$ cat src/rtl/serial_seq_pkg.sv
// Shared definitions for the serial sequence transmitter.
//   state_e  : 2-bit controller state encoding, exported on the y port
//   PREAMBLE : frame preamble bits, sent MSB first (used only when
//              SERIAL_SEQ_TX_PREAMBLE_EN is defined)
//   PRE_LEN  : number of preamble bits
package serial_seq_pkg;

  typedef enum logic [1:0] {
    ST_IDLE  = 2'b00,
    ST_SHIFT = 2'b01,
    ST_GAP   = 2'b11,
    ST_PRE   = 2'b10
  } state_e;

  localparam logic [2:0] PREAMBLE = 3'b110;
  localparam int         PRE_LEN  = 3;

endpackage

$ cat src/rtl/serial_seq_tx.sv
// Serial sequence transmitter: accepts a parallel word over valid/ready and
// drives it MSB-first, one bit per clock, on the registered serial line w.
// Each frame is followed by GAP idle cycles (w=0) and one mandatory IDLE cycle.
//
// Build option: SERIAL_SEQ_TX_PREAMBLE_EN -- when defined, each frame is
// prefixed by the 3-bit preamble 1,1,0 sent from state PRE.
//
// Parameters:
//   DATA_W   bits per frame (>=2)
//   GAP      idle cycles after each frame (>=1)
// Ports:
//   clk        clock, rising edge
//   resetn     asynchronous active-low reset
//   in_valid   source has a word on in_data
//   in_data    word to transmit, sampled on handshake
//   in_ready   high only in IDLE (decoded from state only)
//   w          serial data line, registered
//   busy       high in every state except IDLE
//   done       one-cycle pulse in the first GAP cycle of each frame
//   y          current state encoding
module serial_seq_tx
  import serial_seq_pkg::*;
#(
  parameter int DATA_W = 8,
  parameter int GAP    = 2
) (
  input  logic              clk,
  input  logic              resetn,
  input  logic              in_valid,
  input  logic [DATA_W-1:0] in_data,
  output logic              in_ready,
  output logic              w,
  output logic              busy,
  output logic              done,
  output logic [1:0]        y
);

  localparam int CNT_W = $clog2(DATA_W + 3);
  localparam logic [CNT_W-1:0] SHIFT_LAST = CNT_W'(DATA_W - 1);
  localparam logic [CNT_W-1:0] GAP_LAST   = CNT_W'(GAP - 1);
`ifdef SERIAL_SEQ_TX_PREAMBLE_EN
  localparam logic [CNT_W-1:0] PRE_LAST   = CNT_W'(PRE_LEN - 1);
`endif

  state_e            state_q, state_d;
  logic [DATA_W-1:0] sr_q, sr_d;
  logic [CNT_W-1:0]  cnt_q, cnt_d;
  logic              w_q, w_d;
  logic              done_q, done_d;
`ifdef SERIAL_SEQ_TX_PREAMBLE_EN
  logic [2:0]        pre_bits;
`endif

  // Next-state logic. w and done are computed for the cycle that follows the
  // edge, so the first bit appears on w right after the accepting edge.
  always_comb begin
    state_d = state_q;
    sr_d    = sr_q;
    cnt_d   = cnt_q;
    w_d     = 1'b0;
    done_d  = 1'b0;
`ifdef SERIAL_SEQ_TX_PREAMBLE_EN
    pre_bits = 3'b000;
`endif
    case (state_q)
      ST_IDLE: begin
        // in_ready is 1 here, so in_valid alone is the handshake.
        if (in_valid) begin
          sr_d  = in_data;
          cnt_d = '0;
`ifdef SERIAL_SEQ_TX_PREAMBLE_EN
          state_d = ST_PRE;
          w_d     = PREAMBLE[2];
`else
          state_d = ST_SHIFT;
          w_d     = in_data[DATA_W-1];
`endif
        end
      end
`ifdef SERIAL_SEQ_TX_PREAMBLE_EN
      ST_PRE: begin
        if (cnt_q == PRE_LAST) begin
          // The word was loaded at handshake; its MSB goes out next.
          state_d = ST_SHIFT;
          cnt_d   = '0;
          w_d     = sr_q[DATA_W-1];
        end else begin
          cnt_d    = cnt_q + 1'b1;
          // Preamble bit for the next cycle is PREAMBLE[2 - cnt_d].
          pre_bits = PREAMBLE << cnt_d;
          w_d      = pre_bits[2];
        end
      end
`endif
      ST_SHIFT: begin
        // sr_q[MSB] is the bit currently on w; shift it out, zero-fill.
        sr_d = {sr_q[DATA_W-2:0], 1'b0};
        if (cnt_q == SHIFT_LAST) begin
          state_d = ST_GAP;
          cnt_d   = '0;
          done_d  = 1'b1;
        end else begin
          cnt_d = cnt_q + 1'b1;
          w_d   = sr_q[DATA_W-2];
        end
      end
      ST_GAP: begin
        if (cnt_q == GAP_LAST) begin
          state_d = ST_IDLE;
          cnt_d   = '0;
        end else begin
          cnt_d = cnt_q + 1'b1;
        end
      end
      default: begin
        state_d = ST_IDLE;
        cnt_d   = '0;
      end
    endcase
  end

  // State and datapath registers; reset aborts any frame in flight.
  always_ff @(posedge clk or negedge resetn) begin
    if (!resetn) begin
      state_q <= ST_IDLE;
      sr_q    <= '0;
      cnt_q   <= '0;
      w_q     <= 1'b0;
      done_q  <= 1'b0;
    end else begin
      state_q <= state_d;
      sr_q    <= sr_d;
      cnt_q   <= cnt_d;
      w_q     <= w_d;
      done_q  <= done_d;
    end
  end

  assign in_ready = (state_q == ST_IDLE);
  assign busy     = (state_q != ST_IDLE);
  assign w        = w_q;
  assign done     = done_q;
  assign y        = state_q;

endmodule

$ cat config.mk
export PLATFORM = asap7
export DESIGN_NAME = serial_seq_tx
export DESIGN_NICKNAME = d
export VERILOG_FILES = /design/src/rtl/serial_seq_pkg.sv /design/src/rtl/serial_seq_tx.sv
export SDC_FILE = /design/constraint.sdc
export NUM_CORES = 1
export LEC_CHECK = 0
export ABC_AREA = 1
export BUFFER_PORTS_ARGS = -buffer_cell BUFx2_ASAP7_75t_R
export CAP_MARGIN = 20
export CELL_PAD_IN_SITES_DETAIL_PLACEMENT = 1
export CELL_PAD_IN_SITES_GLOBAL_PLACEMENT = 1
export CORE_ASPECT_RATIO = 1.2
export CORE_MARGIN = 1.5
export CORE_UTILIZATION = 47
export CORNER = BC
export DETAILED_ROUTE_END_ITERATION = 16
export PLACE_DENSITY = 0.9
export SLEW_MARGIN = 20
export SYNTH_ARGS = -nofsm -noshare
export SYNTH_HDL_FRONTEND = slang
export SYNTH_SLANG_ARGS = --single-unit
export TNS_END_PERCENT = 5
$ cat constraint.sdc
# times in ps, capacitances in fF
create_clock -name clk -period 325 [get_ports clk]
set_clock_uncertainty 15 [all_clocks]
set_input_delay 48.75 -clock clk [delete_from_list [all_inputs] [get_ports clk]]
set_output_delay 48.75 -clock clk [all_outputs]
set_load 2 [all_outputs]
$ cat asap7_excerpts/config.mk
# Excerpt of asap7/config.mk
# The design's config.mk overrides what is set with ?=.
export DONT_USE_CELLS          = *x1p*_ASAP7* *xp*_ASAP7*
export DONT_USE_CELLS          += SDF* ICG*
export IO_PLACER_H             ?= M4
export IO_PLACER_V             ?= M5
export MIN_ROUTING_LAYER       ?= M2
export MIN_CLK_ROUTING_LAYER   ?= M4
export MAX_ROUTING_LAYER       ?= M7
$ cat asap7_excerpts/tech.lef
# Excerpt of asap7/lef/asap7_tech_1x_201209.lef
LAYER M1
  TYPE ROUTING ;
  DIRECTION VERTICAL ;
  PITCH 0.036 ;
  WIDTH 0.018 ;
END M1
LAYER M2
  TYPE ROUTING ;
  DIRECTION HORIZONTAL ;
  WIDTH 0.018 ;
  PITCH 0.045 0.036 ;
END M2
LAYER M3
  TYPE ROUTING ;
  DIRECTION VERTICAL ;
  PITCH 0.036 ;
  WIDTH 0.018 ;
END M3
LAYER M4
  TYPE ROUTING ;
  DIRECTION HORIZONTAL ;
  PITCH 0.048 ;
  WIDTH 0.024 ;
END M4
LAYER M5
  TYPE ROUTING ;
  DIRECTION VERTICAL ;
  PITCH 0.048 ;
  WIDTH 0.024 ;
END M5
LAYER M6
  TYPE ROUTING ;
  DIRECTION HORIZONTAL ;
  PITCH 0.064 ;
  WIDTH 0.032 ;
END M6
LAYER M7
  TYPE ROUTING ;
  DIRECTION VERTICAL ;
  PITCH 0.064 ;
  WIDTH 0.032 ;
  TYPE ROUTING ;
  DIRECTION VERTICAL ;
END M7
# Excerpt of asap7/lef/asap7sc7p5t_28_R_1x_220121a.lef
SITE asap7sc7p5t
  CLASS CORE ;
  SIZE 0.054 BY 0.270 ;
END asap7sc7p5t
$ cat asap7_excerpts/setRC.tcl
# Excerpt of asap7/setRC.tcl
# Resistance in kohm and capacitance in fF, per um of wire. Final timing uses extracted values instead.
set_layer_rc -layer M2 -resistance 4.62311E-02 -capacitance 1.84542E-01
set_layer_rc -layer M3 -resistance 3.63251E-02 -capacitance 1.53955E-01
set_layer_rc -layer M4 -resistance 2.03083E-02 -capacitance 1.89434E-01
set_layer_rc -layer M5 -resistance 1.93005E-02 -capacitance 1.71593E-01
set_layer_rc -layer M6 -resistance 1.18619E-02 -capacitance 1.76146E-01
set_layer_rc -layer M7 -resistance 1.25311E-02 -capacitance 1.47030E-01
set_wire_rc -signal -resistance 3.23151E-02 -capacitance 1.73323E-01
set_wire_rc -clock -resistance 5.13971E-02 -capacitance 1.44549E-01
$ cat asap7_excerpts/cells.lib
/* An excerpt, not the whole library; the values are those that the flow read. Cells: for some kinds
   of gate, the type with the most instances after synthesis of the first run. Some cells of the
   worst setup path after synthesis of the first run are included. Some of that path's arcs have
   their delay table, in full. The other tables are samples, cut to their first index points. Units
   and nominal conditions, the same in each file, are given once. Other cells, attributes and tables
   are omitted. */
/* asap7/lib/NLDM/asap7sc7p5t_INVBUF_RVT_FF_nldm_220122.lib.gz */
library (asap7sc7p5t_INVBUF_RVT_FF_nldm_211120) {
  delay_model : table_lookup;
  capacitive_load_unit (1,ff);
  leakage_power_unit : "1pW";
  time_unit : "1ps";
  voltage_unit : "1V";
  nom_temperature : 0;
  nom_voltage : 0.77;
  operating_conditions (PVT_0P77V_0C) {
    process : 1;
    temperature : 0;
    voltage : 0.77;
  }
  cell (INVx1_ASAP7_75t_R) {
    area : 0.04374;
    leakage_power () {
      value : 32.6162;
    }
    pin (Y) {
      direction : output;
      function : "!A";
    }
    pin (A) {
      direction : input;
      capacitance : 0.683716;
    }
  }
}
/* asap7/lib/NLDM/asap7sc7p5t_OA_RVT_FF_nldm_211120.lib.gz */
library (asap7sc7p5t_OA_RVT_FF_nldm_211120) {
  cell (OAI21x1_ASAP7_75t_R) {
    area : 0.11664;
    leakage_power () {
      value : 91.5746;
    }
    pin (Y) {
      direction : output;
      function : "(!A1 * !A2) + (!B)";
    }
    pin (A1) {
      direction : input;
      capacitance : 1.23921;
    }
    pin (A2) {
      direction : input;
      capacitance : 1.07892;
    }
    pin (B) {
      direction : input;
      capacitance : 1.37889;
    }
  }
}
/* asap7/lib/NLDM/asap7sc7p5t_SIMPLE_RVT_FF_nldm_211120.lib.gz */
library (asap7sc7p5t_SIMPLE_RVT_FF_nldm_250407) {
  lu_table_template (delay_template_7x7) {
    variable_1 : input_net_transition;
    variable_2 : total_output_net_capacitance;
  }
  cell (NAND2x1_ASAP7_75t_R) {
    area : 0.08748;
    cell_leakage_power : 73.0228;
    leakage_power () {
      value : 73.0228;
    }
    pin (Y) {
      direction : output;
      function : "(!A) + (!B)";
    }
    pin (A) {
      direction : input;
      capacitance : 1.07898;
    }
    pin (B) {
      direction : input;
      capacitance : 1.08055;
    }
  }
  cell (NAND2x2_ASAP7_75t_R) {
    area : 0.1458;
    pin (Y) {
      direction : output;
      function : "(!A) + (!B)";
      timing () {
        related_pin : "B";
        timing_sense : negative_unate;
        timing_type : combinational;
        cell_rise (delay_template_7x7) {
          index_1 ("5, 10, 20, 40, 80, 160, 320");
          index_2 ("1.44, 2.88, 5.76, 11.52, 23.04, 46.08, 92.16");
          values ( \
            "6.34255, 8.44249, 12.4331, 20.1678, 35.4578, 65.9191, 126.773", \
            "7.92297, 10.0419, 14.0515, 21.8378, 37.182, 67.673, 128.519", \
            "10.1703, 12.9648, 17.418, 25.23, 40.6147, 71.1516, 132.055", \
            "13.4707, 17.103, 22.9483, 32.1045, 47.5638, 78.1597, 139.102", \
            "18.4065, 23.1983, 30.8732, 42.9056, 61.3501, 92.3147, 153.208", \
            "26.0384, 32.2279, 42.4121, 58.3301, 82.613, 119.963, 181.664", \
            "38.362, 46.5426, 59.8287, 80.7345, 113.105, 162.384, 237.035" \
          );
        }
      }
    }
    pin (A) {
      direction : input;
      capacitance : 2.09909;
    }
    pin (B) {
      direction : input;
      capacitance : 2.22176;
    }
  }
}
/* asap7/lib/NLDM/asap7sc7p5t_SEQ_RVT_FF_nldm_220123.lib */
library (asap7sc7p5t_SEQ_RVT_FF_nldm_220123) {
  lu_table_template (delay_template_7x7) {
    variable_1 : input_net_transition;
    variable_2 : total_output_net_capacitance;
  }
  power_lut_template (passive_power_template_7x1) {
    variable_1 : input_transition_time;
  }
  cell (DFFASRHQNx1_ASAP7_75t_R) {
    area : 0.37908;
    leakage_power () {
      value : 190.671;
    }
    pin (QN) {
      direction : output;
      function : "IQN";
      timing () {
        related_pin : "CLK";
        timing_sense : non_unate;
        timing_type : rising_edge;
        cell_fall (delay_template_7x7) {
          index_1 ("5, 10, 20, 40, 80, 160, 320");
          index_2 ("0.72, 1.44, 2.88, 5.76, 11.52, 23.04, 46.08");
          values ( \
            "36.5224, 40.4407, 46.7566, 56.3899, 71.9257, 99.6584, 153.253", \
            "38.0546, 41.9779, 48.2945, 57.9249, 73.4601, 101.169, 154.744", \
            "40.8568, 44.7739, 51.0991, 60.73, 76.2625, 103.966, 157.508", \
            "45.0069, 48.9207, 55.2367, 64.8754, 80.4174, 108.155, 161.747", \
            "50.5199, 54.4289, 60.7485, 70.3828, 85.9414, 113.695, 167.257", \
            "57.7569, 61.6462, 67.9493, 77.5765, 93.1119, 120.851, 174.49", \
            "66.8251, 70.6945, 76.9778, 86.5942, 102.135, 129.85, 183.41" \
          );
        }
      }
    }
    pin (CLK) {
      direction : input;
      capacitance : 0.503152;
      internal_power () {
        when : "(!D * !RESETN * !SETN * !QN)";
        rise_power (passive_power_template_7x1) {
          index_1 ("5, 10");
          values ( \
            "0.3345, 0.32966" \
          );
        }
      }
    }
    pin (D) {
      direction : input;
      capacitance : 0.623429;
    }
    pin (RESETN) {
      direction : input;
      capacitance : 0.802909;
    }
    pin (SETN) {
      direction : input;
      capacitance : 1.16446;
    }
    ff (IQN,IQNN) {
      clear : "!SETN";
      clocked_on : "CLK";
      next_state : "!D";
      preset : "!RESETN";
    }
  }
}
; The excerpt's cells in the synthesized netlist of the first run
[synth_cell_usage]
columns = cell_type, n, total_area_um2
row1 = DFFASRHQNx1, 15, 5.686
row2 = NAND2x1, 14, 1.225
row3 = OAI21x1, 11, 1.283
row4 = INVx1, 11, 0.481
row5 = NAND2x2, 1, 0.146
row6 = other types (15), 36, 3.966
row7 = all cells, 88, 12.787

; Worst setup path after synthesis of the first run, arc by arc
; No wires, ideal clock.
[synth_launch]
kind = flip-flop to flip-flop
launch_clock_arrival_ps = 0.0
[synth_arcs]
columns = cell_type, pins, edges, input_slew_ps, fanout, output_load_fF, cell_delay_ps, out_arrival_ps
row1 = DFFASRHQNx1, CLK->QN, rise->fall, 0.0, 5, 6.17, 56.0, 56.0
row2 = INVx5, A->Y, fall->rise, 42.3, 3, 4.85, 12.9, 68.8
row3 = NOR2x2, B->Y, rise->fall, 15.6, 6, 8.00, 17.1, 85.9
row4 = BUFx12f, A->Y, fall->fall, 24.4, 10, 12.00, 19.7, 105.6
row5 = NAND2x2, B->Y, fall->rise, 10.1, 1, 1.38, 7.8, 113.5
row6 = OAI21x1, B->Y, rise->fall, 13.7, 1, 1.09, 9.4, 122.9
row7 = AOI21x1, A2->Y, fall->rise, 11.3, 1, 0.62, 8.7, 131.6
[synth_path_end]
arrival_time_ps = 131.6
t_required_ps = 295.0
slack_ps = 163.4

==> impl_metrics.csv, run 1 <==
group,metric,value,unit
drt,wl_per_cell,1.46,um
layout,antennaDiodeCount,0,
cts,cts_setup_buffers,0,
critical_path,rrSetupSlack,136,ps
floorplanning,die_width,7.76,um
layout,syn_to_final_growth,20.5,%
logic_synthesis,synth_area_leaders,"DFFASRHQNx1 (44%), OAI21x1 (10%), NAND2x1 (9.6%), AOI21x1 (7.3%), AND2x2 (5.5%)",
timing,rsz0062_at_grt,"no",
critical_path,reg2reg_from,"y[0]",
drt,vias,838,
layout,drive_gt1_share,29.4,%
cts,cts_tree,"done",
logic_synthesis,syn_avg_cell_area,0.145,um2
timing,slew_headroom,78.7,%
critical_path,worstPathArrival,153,ps
timing,setup_slack,108,ps
floorplanning,start_util,50.4,%
logic_synthesis,synth_top_area_share,44.5,%
placed_design,finalWeightedCongestion,0.485,
cts,cts.clk_slew.worst_paths,20,ps
floorplanning,core_area,25.4,um2
cts,clock_path_buffers,2,
status,status,"completed",
logic_synthesis,post-synth-top-count-cell,"DFFASRHQNx1",
logic_synthesis,synth_top_flop_cell,"DFFASRHQNx1",
placed_design,dpl_cell_area,15.1,um2
cts,postCtsHoldBufs,0,
run,drv_cap,0,
logic_synthesis,synthCells,88,
cts,cts-root-buf,"BUFx2",
placed_design,place_ws,139,ps
layout,fin_cells,159,
hold_path,hp-class,"input port to async pin",
global_route,grt_pass1_wl,384,um
floorplanning,die_area,67.6,um2
global_route,grt.total_usage,4.51,%
timing,fin_crit_sh,66.8,%
critical_path,r2r_end,"sr_q[4]",
cts,htreeDepth,1,
layout,fin_area,15.4,um2
cts,cts_sinks,15,
floorplanning,die_h,8.71,um
critical_path,cp-start-kind,"flip-flop",
drt,wl_m4,19,um
logic_synthesis,async_flop_share,100,%
global_route,grt_pass1_vias,831,
timing,final_max_slew_viol_count,0,
cts,cts_made_buffers,3,
drt,firstDrtPassIters,3,
placed_design,hpwl,192,um
logic_synthesis,yosysUniqueCellTypes,20,
global_route,grt_max_degree,16,
logic_synthesis,synth-seq-cells,15,
logic_synthesis,synth.largest_area_cell,"DFFASRHQNx1",
drt,m2Wirelength,80,um
logic_synthesis,yosys-top-cells-count,"DFFASRHQNx1 (15), NAND2x1 (14), INVx1 (11), OAI21x1 (11)",
drt,drtAntennaViolNets,0,
cts,clock_latency,32,ps
placed_design,port_buffers,16,
timing,min_period,217,ps
timing,hold_viol,0,
logic_synthesis,seq_area_frac_synth,44.5,%
timing,tightestPinTransition,68.1,ps
timing,fmax,4.60,GHz
pwr,ir_drop,7.05,mV
drt,post-route-drc-count,0,
critical_path,critPathKind,"flip-flop to primary output",
critical_path,worstRegToRegCells,4,
drt,wl_m3,116,um
global_route,overflow,0,
timing,tns,0,ps
pwr,pwr_density_cell,23800,nW/um2
cts,cts_resized,0,
drt,drtIter0Drc,32,
timing,setup_viol,0,
layout,final_net_count,131,
placed_design,dp.cells,155,
floorplanning,placementRows,20,
logic_synthesis,synthesis.area,12.8,um2
pwr,p_leak,7.00,nW
logic_synthesis,ys.warnings.count,1,
floorplanning,io_pins,17,
layout,nFillCells,198,
critical_path,cp.required,261,ps
critical_path,crit_fanout,9,
drt,routed_via_density,5.27,
critical_path,end_kind,"primary output",
drt,totalWireLength,232,um
worst max path at each step:
| stage | from | end | slack (ps) | cells past startpoint |
|---|---|---|---|---|
| global placement | y[0] | sr_q[4] | 143 | 4 |
| detailed placement | y[0] | sr_q[4] | 139 | 4 |
| floorplan | y[1] | sr_q[5] | 163 | 6 |
| finish | y[0] | busy | 108 | 3 |
| global route | y[0] | busy | 102 | 3 |
| CTS | y[0] | busy | 106 | 3 |
registers in the layout, indices dropped and copies added, names as in the netlist:
name,count
w,1
y,2
sr_q,7
cnt_q,4
done,1
final cells by class:
cell class / instances / area, um2 / share of cell area [%]
clock buffer: 4 / 0.292 / 1.89
inverter: 13 / 0.656 / 4.26
multi-input combinational: 56 / 5.79 / 37.6
sequential: 15 / 5.69 / 36.9
tap: 40 / 1.17 / 7.57
tie: 15 / 0.656 / 4.26
timing repair buffer: 16 / 1.17 / 7.57
cells in the final DEF (no fill, tap or decap):
cell and count:
AND2x2 8, AND3x1 2, AO21x1 2, AO22x1 1
AOI21x1 8, BUFx2 20, DFFASRHQNx1 15, INVx1 11
INVx3 1, INVx5 1, NAND2x1 14, NAND2x2 1
NAND3x1 1, NOR2x1 4, NOR2x2 1, OA21x2 2
OAI21x1 11, TIEHIx1 15, XNOR2x2 1
metrics by stage:
stage          utilization (%)  power [mW]  hold WS [ps]
2_1_floorplan                -       0.321          16.8
3_3_place_gp              59.6       0.326          21.4
3_5_place_dp              59.6       0.332          22.0
4_1_cts                   60.7       0.369          4.63
5_1_grt                   60.7       0.382          3.46
6_report                  60.7       0.367          3.73
logic make-up after synthesis:
logic type	share of synthesized area, %
compound gates	21.3
simple gates	22.7
buf+inv	9.92
flops	44.5
xor+xnor	1.25
other cells	0.342
worst max-delay path: stages (launching register included):
cell,delay (ps)
DFFASRHQNx1,70
AND2x2,29
INVx1,7
BUFx2,15
per-layer routing:
metal,GRT usage [%],up-vias,share of wire (%)
M1,-,321,-
M2,9.45,467,34
M3,8.54,37,50
M4,1.48,13,8.2
M5,2.66,0,6.0
M6,0,0,0
M7,0,-,0
report_power, final:
part	internal, mW	switching [mW]
clock network	0.0164	0.0220
registers	0.109	0.0319
logic	0.0802	0.107
total	0.206	0.161
Power figures use the tool's default switching activity.
==> run 2: changes to the inputs <==
--- a/config.mk
+++ b/config.mk
@@ -5,17 +5,17 @@
 export SDC_FILE = /design/constraint.sdc
 export NUM_CORES = 1
 export LEC_CHECK = 0
-export ABC_AREA = 1
+export ABC_AREA = 0
 export BUFFER_PORTS_ARGS = -buffer_cell BUFx2_ASAP7_75t_R
 export CAP_MARGIN = 20
 export CELL_PAD_IN_SITES_DETAIL_PLACEMENT = 1
 export CELL_PAD_IN_SITES_GLOBAL_PLACEMENT = 1
 export CORE_ASPECT_RATIO = 1.2
 export CORE_MARGIN = 1.5
-export CORE_UTILIZATION = 47
+export CORE_UTILIZATION = 43
 export CORNER = BC
 export DETAILED_ROUTE_END_ITERATION = 16
-export PLACE_DENSITY = 0.9
+export PLACE_DENSITY = 0.84
 export SLEW_MARGIN = 20
 export SYNTH_ARGS = -nofsm -noshare
 export SYNTH_HDL_FRONTEND = slang
==> constraint.sdc (replaced) <==
# times in ps, capacitances in fF
create_clock -name clk -period 220 [get_ports clk]
set_clock_uncertainty 15 [all_clocks]
set_input_delay 33 -clock clk [delete_from_list [all_inputs] [get_ports clk]]
set_output_delay 33 -clock clk [all_outputs]
set_load 2 [all_outputs]
==> impl_metrics.csv, run 2 <==
group,metric,value,unit
timing,slew_headroom,73.3,%
cts,cts_made_buffers,3,
critical_path,slowest_delay,77,ps
layout,layout_commonest_cell,"BUFx2",
placed_design,place_ws,49.9,ps
critical_path,cp_top_family,"flip-flops",
logic_synthesis,synth_area_leaders,"DFFASRHQNx1 (47%), AO21x1 (7.2%), AND3x1 (6.5%), AO22x1 (5.4%), INVx1 (5.4%)",
critical_path,critPathKind,"flip-flop to primary output",
floorplanning,core_area,27.3,um2
logic_synthesis,yosysUniqueCellTypes,28,
layout,utilization,55.1,%
critical_path,cp-start-kind,"flip-flop",
cts,cts.clk_slew.worst_paths,19,ps
critical_path,end_kind,"primary output",
timing,fmax,4.84,GHz
logic_synthesis,synth.largest_area_cell,"DFFASRHQNx1",
pwr,ir_drop,11.3,mV
layout,syn_to_final_growth,23.1,%
floorplanning,die_h,8.84,um
timing,min_period,207,ps
layout,layout_common_cells,"BUFx2 (22), INVx1 (15), DFFASRHQNx1 (15), TIEHIx1 (15), AO21x1 (10)",
drt,wl_per_cell,1.55,um
cts,cts_sinks,15,
floorplanning,start_util,44.8,%
pwr,p_clk_share,10.6,%
floorplanning,placementRows,21,
timing,rsz0062_at_grt,"no",
cts,clock_latency,31,ps
timing,setup_slack,13.3,ps
drt,routed_via_density,5.42,
pwr,p_seq_share,39.6,%
cts,cts_setup_buffers,0,
timing,tns,0,ps
pwr,power.switching,0.206,mW
pwr,pwr-share-comb,49.7,%
cts,htreeDepth,1,
layout,largest_register_ffs,7,
placed_design,port_buffers,16,
logic_synthesis,synth_top_flop_cell,"DFFASRHQNx1",
timing,final_max_slew_viol_count,0,
critical_path,worstRegToRegCells,4,
placed_design,hpwl,193,um
layout,multi_input_area,4.99,um2
global_route,grt_pass1_vias,868,
pwr,switching_share,39.4,%
logic_synthesis,ys.warnings.count,1,
status,status,"completed",
layout,regArea,5.69,um2
logic_synthesis,yosys-top-cells-count,"DFFASRHQNx1 (15), INVx1 (15), AO21x1 (10), AND3x1 (9), AO22x1 (5)",
pwr,pwr_density_cell,34800,nW/um2
cts,cts-root-buf,"BUFx2",
drt,vias,861,
global_route,grt_max_degree,17,
layout,nFillCells,207,
logic_synthesis,synth-seq-cells,15,
logic_synthesis,synth_top_area_share,46.6,%
logic_synthesis,seq_area_frac_synth,46.6,%
critical_path,cp.buffers_inverters,2,
pwr,p_total,0.523,mW
timing,fin_crit_sh,94.0,%
global_route,overflow,0,
logic_synthesis,syn_avg_cell_area,0.144,um2
drt,firstDrtPassIters,2,
logic_synthesis,synthCells,85,
floorplanning,io_pins,17,
timing,hold_viol,0,
logic_synthesis,async_flop_share,100,%
drt,post-route-drc-count,0,
layout,final_net_count,129,
pwr,power.internal,0.317,mW
logic_synthesis,synthesis.area,12.2,um2
timing,tightestPinTransition,85.3,ps
critical_path,cp.required,172,ps
layout,drive_gt1_share,29.1,%
layout,regMostFlops,"sr_q",
floorplanning,die_area,69.5,um2
global_route,grt_pass1_wl,411,um
timing,setup_viol,0,
hold_path,hp-class,"input port to async pin",
drt,drtIter0Drc,27,
cts,cts_tree,"done",
floorplanning,die_width,7.86,um
drt,drtAntennaViolNets,0,
cts,clock_path_buffers,2,
global_route,grt.total_usage,4.72,%
pwr,p_leak,6.36,nW
critical_path,r2r_end,"cnt_q[3]",
drt,totalWireLength,246,um
critical_path,worstPathArrival,159,ps
critical_path,slowest_stage,"DFFASRHQNx1",
critical_path,rrSetupSlack,51,ps
critical_path,path_cells,"AND2x4 -> INVx1 -> BUFx2",
critical_path,crit_fanout,16,
placed_design,finalWeightedCongestion,0.476,
run,drv_cap,0,
critical_path,reg2reg_from,"y[0]",
layout,antennaDiodeCount,0,
==> run 2: cell types whose count changed after synthesis, sizes merged, moves of 3 or more <==
cell / delta
OAI21: -10
INV: +4
AO22: +4
AND2: -6
AO21: +9
AND4: +3
AOI21: -8
NOR2: -4
AND3: +7
NAND2: -14
==> run 2: routing by layer <==
metal  up-vias  wire length (um)  global-route usage, %
M2         464                83                   9.09
M4          12                18                   1.53
M7           -                 0                      0
M6           0                 0                      0
M1         338                 -                      -
M5           0                14                   2.34
M3          47               130                   10.0
==> run 2: timing repair <==
action / CTS / global route
endpoints found under the setup margin: 0 / 0
hold buffers: 2 / 0
hold endpoints to repair: 16 / 0
resized for setup: 0 / 0
==> run 2: worst max path at each step <==
stage / endpoint / start / depth (start not counted)
floorplan: y[1] / cnt_q[1] / 3
global placement: busy / y[1] / 3
detailed placement: busy / y[1] / 3
CTS: busy / y[1] / 3
global route: busy / y[1] / 3
finish: busy / y[1] / 3
==> run 2: power groups by stage <==
stage / logic [mW] / clock network [mW] / registers (mW)
finish: 0.260 / 0.0556 / 0.207
global route: 0.275 / 0.0593 / 0.211
CTS: 0.263 / 0.0567 / 0.207
detailed placement: 0.260 / 0 / 0.210
global placement: 0.256 / 0 / 0.209
floorplan: 0.257 / 0 / 0.193
==> run 2: per-stage QoR <==
stage / cells / hold WS [ps] / area (um2)
6_report: 159 / 0.580 / 15.0
5_1_grt: 159 / 0.504 / 15.0
4_1_cts: 159 / 0.740 / 15.0
3_5_place_dp: 153 / 23.5 / 14.6
3_3_place_gp: 153 / 23.6 / 14.6
2_1_floorplan: 99 / 1.10 / 12.8
==> run 2: area by class of cell <==
class / count / area share [%]
clock buffers: 4 / 1.94
well taps: 42 / 8.16
inverters: 17 / 5.15
flip-flops and latches: 15 / 37.9
multi-input cells: 47 / 33.2
repair buffers: 19 / 9.32
tie cells: 15 / 4.37
==> run 2: cells by family (layout without fill, tap and decap cells) <==
family	after synthesis	count (layout)	synth area share (%)
simple gates	22	22	18.2
xor+xnor	1	1	1.31
other cells	1	15	0.358
flops	15	15	46.6
compound gates	24	24	21.4
buf+inv	22	40	12.2
==> run 2: worst reg2reg max path, stage delays in order (launching register included) <==
cell         delay, ps
DFFASRHQNx1         64
BUFx3               32
NOR2x1              15
AND3x1              20
OR3x1               13
==> run 3: changes to the inputs <==
--- a/config.mk
+++ b/config.mk
@@ -16,6 +16,7 @@
 export CORNER = BC
 export DETAILED_ROUTE_END_ITERATION = 16
 export PLACE_DENSITY = 0.84
+export REMOVE_ABC_BUFFERS = 1
 export SLEW_MARGIN = 20
 export SYNTH_ARGS = -nofsm -noshare
 export SYNTH_HDL_FRONTEND = slang
==> impl_metrics.csv, run 3 (synthesis results as in run 2) <==
group,metric,value,unit
cts,htreeDepth,1,
timing,setup_viol,0,
timing,fin_crit_sh,92.7,%
global_route,grt_pass1_wl,402,um
pwr,switching_share,39.4,%
placed_design,port_buffers,16,
cts,cts-root-buf,"BUFx2",
drt,routed_via_density,5.46,
pwr,pwr-share-comb,50.2,%
pwr,power.internal,0.320,mW
critical_path,slowest_stage,"DFFASRHQNx1",
floorplanning,die_area,69.5,um2
cts,cts_setup_buffers,0,
pwr,p_clk_share,10.7,%
cts,cts_tree,"done",
drt,post-route-drc-count,0,
critical_path,worstPathArrival,156,ps
layout,layout_commonest_cell,"BUFx2",
hold_path,hp-class,"input port to flip-flop",
status,status,"completed",
layout,layout_common_cells,"BUFx2 (24), INVx1 (15), DFFASRHQNx1 (15), TIEHIx1 (15), AO21x1 (10)",
floorplanning,start_util,44.8,%
pwr,p_seq_share,39.1,%
global_route,grt.total_usage,4.69,%
pwr,power.switching,0.208,mW
critical_path,cp-start-kind,"flip-flop",
critical_path,path_cells,"INVx2 -> BUFx2",
critical_path,cp.buffers_inverters,2,
global_route,overflow,0,
placed_design,hpwl,184,um
critical_path,critPathKind,"flip-flop to primary output",
layout,largest_register_ffs,7,
cts,cts_resized,0,
drt,drtIter0Drc,28,
layout,fin_area,15.3,um2
timing,hold_viol,0,
global_route,grt_pass1_vias,853,
layout,drive_gt1_share,30.8,%
layout,syn_to_final_growth,25.0,%
layout,regMostFlops,"sr_q",
floorplanning,io_pins,17,
timing,slew_headroom,80.0,%
layout,antennaDiodeCount,0,
global_route,grt_max_degree,16,
cts,cts.clk_slew.worst_paths,19,ps
pwr,p_leak,6.56,nW
timing,min_period,204,ps
floorplanning,core_area,27.3,um2
drt,wl_per_cell,1.55,um
drt,firstDrtPassIters,3,
critical_path,cp.required,172,ps
drt,vias,884,
cts,cts_made_buffers,3,
run,drv_cap,0,
floorplanning,die_h,8.84,um
floorplanning,placementRows,21,
critical_path,crit_fanout,12,
timing,fmax,4.90,GHz
cts,clock_path_buffers,2,
pwr,ir_drop,9.53,mV
cts,clock_latency,32,ps
critical_path,cp_top_family,"flip-flops",
timing,rsz0062_at_grt,"no",
cts,cts_sinks,15,
timing,final_max_slew_viol_count,0,
layout,final_net_count,132,
critical_path,slowest_delay,68,ps
critical_path,end_kind,"primary output",
timing,tightestPinTransition,63.9,ps
timing,tns,0,ps
drt,drtAntennaViolNets,0,
pwr,pwr_density_cell,34600,nW/um2
floorplanning,die_width,7.86,um
placed_design,finalWeightedCongestion,0.496,
cts,postCtsHoldBufs,4,
placed_design,dpl_cell_area,14.7,um2
drt,totalWireLength,251,um
[run 3: final cells by class]
cell class	instances	area, um2
Timing Repair Buffer	22	1.63
Tap cell	42	1.22
Sequential cell	15	5.69
Inverter	17	0.773
Tie cell	15	0.656
Fill cell	221	12.0
Clock buffer	4	0.292
Multi-Input combinational cell	47	4.99
[run 3: metrics by stage]
step / setup slack (ps) / cells / hold WS [ps] / power [mW] / util [%]
2_1_floorplan: 31.1 / 94 / 1.10 / 0.412 / -
3_3_place_gp: 52.2 / 154 / 23.4 / 0.466 / 53.8
3_5_place_dp: 49.0 / 154 / 23.4 / 0.471 / 53.8
4_1_cts: 16.2 / 162 / 8.58 / 0.529 / 56.0
5_1_grt: 10.1 / 162 / 7.99 / 0.545 / 56.0
6_report: 16.0 / 162 / 9.09 / 0.528 / 56.0
[run 3: routing by layer]
metal  global-route usage (%)  vias to the layer above  wire length [um]
M5                       2.76                        0                14
M3                       9.11                       48               127
M1                          -                      344                 -
M4                       2.21                       12                24
M7                          0                        -                 0
M2                       9.00                      480                85
M6                          0                        0                 0
[run 3: power by group through the flow]
| stage | clock [mW] | combinational [mW] | sequential, mW |
|---|---|---|---|
| after floorplan | 0 | 0.198 | 0.214 |
| final | 0.0564 | 0.265 | 0.206 |
| after global placement | 0 | 0.258 | 0.208 |
| after CTS | 0.0578 | 0.265 | 0.206 |
| after global routing | 0.0599 | 0.276 | 0.209 |
| after detailed placement | 0 | 0.262 | 0.209 |
[run 3: worst paths after layout]
path | from | end | slack, ps | cells past startpoint
hold reg to reg | sr_q[0] | sr_q[0] | 32 | 2
max in group asynchronous | resetn | sr_q[3] | 143 | 4
setup reg to reg | y[0] | y[1] | 43 | 3
hold / removal | in_data[7] | w | 9 | 3
min in group asynchronous | resetn | sr_q[4] | 12 | 3
setup / recovery | y[0] | y[0] | 16 | 2
[run 3: worst register-to-register path: stages, from the launching register on]
cell	delay (ps)
DFFASRHQNx1	68
INVx2	32
AND4x2	36
AO21x1	13
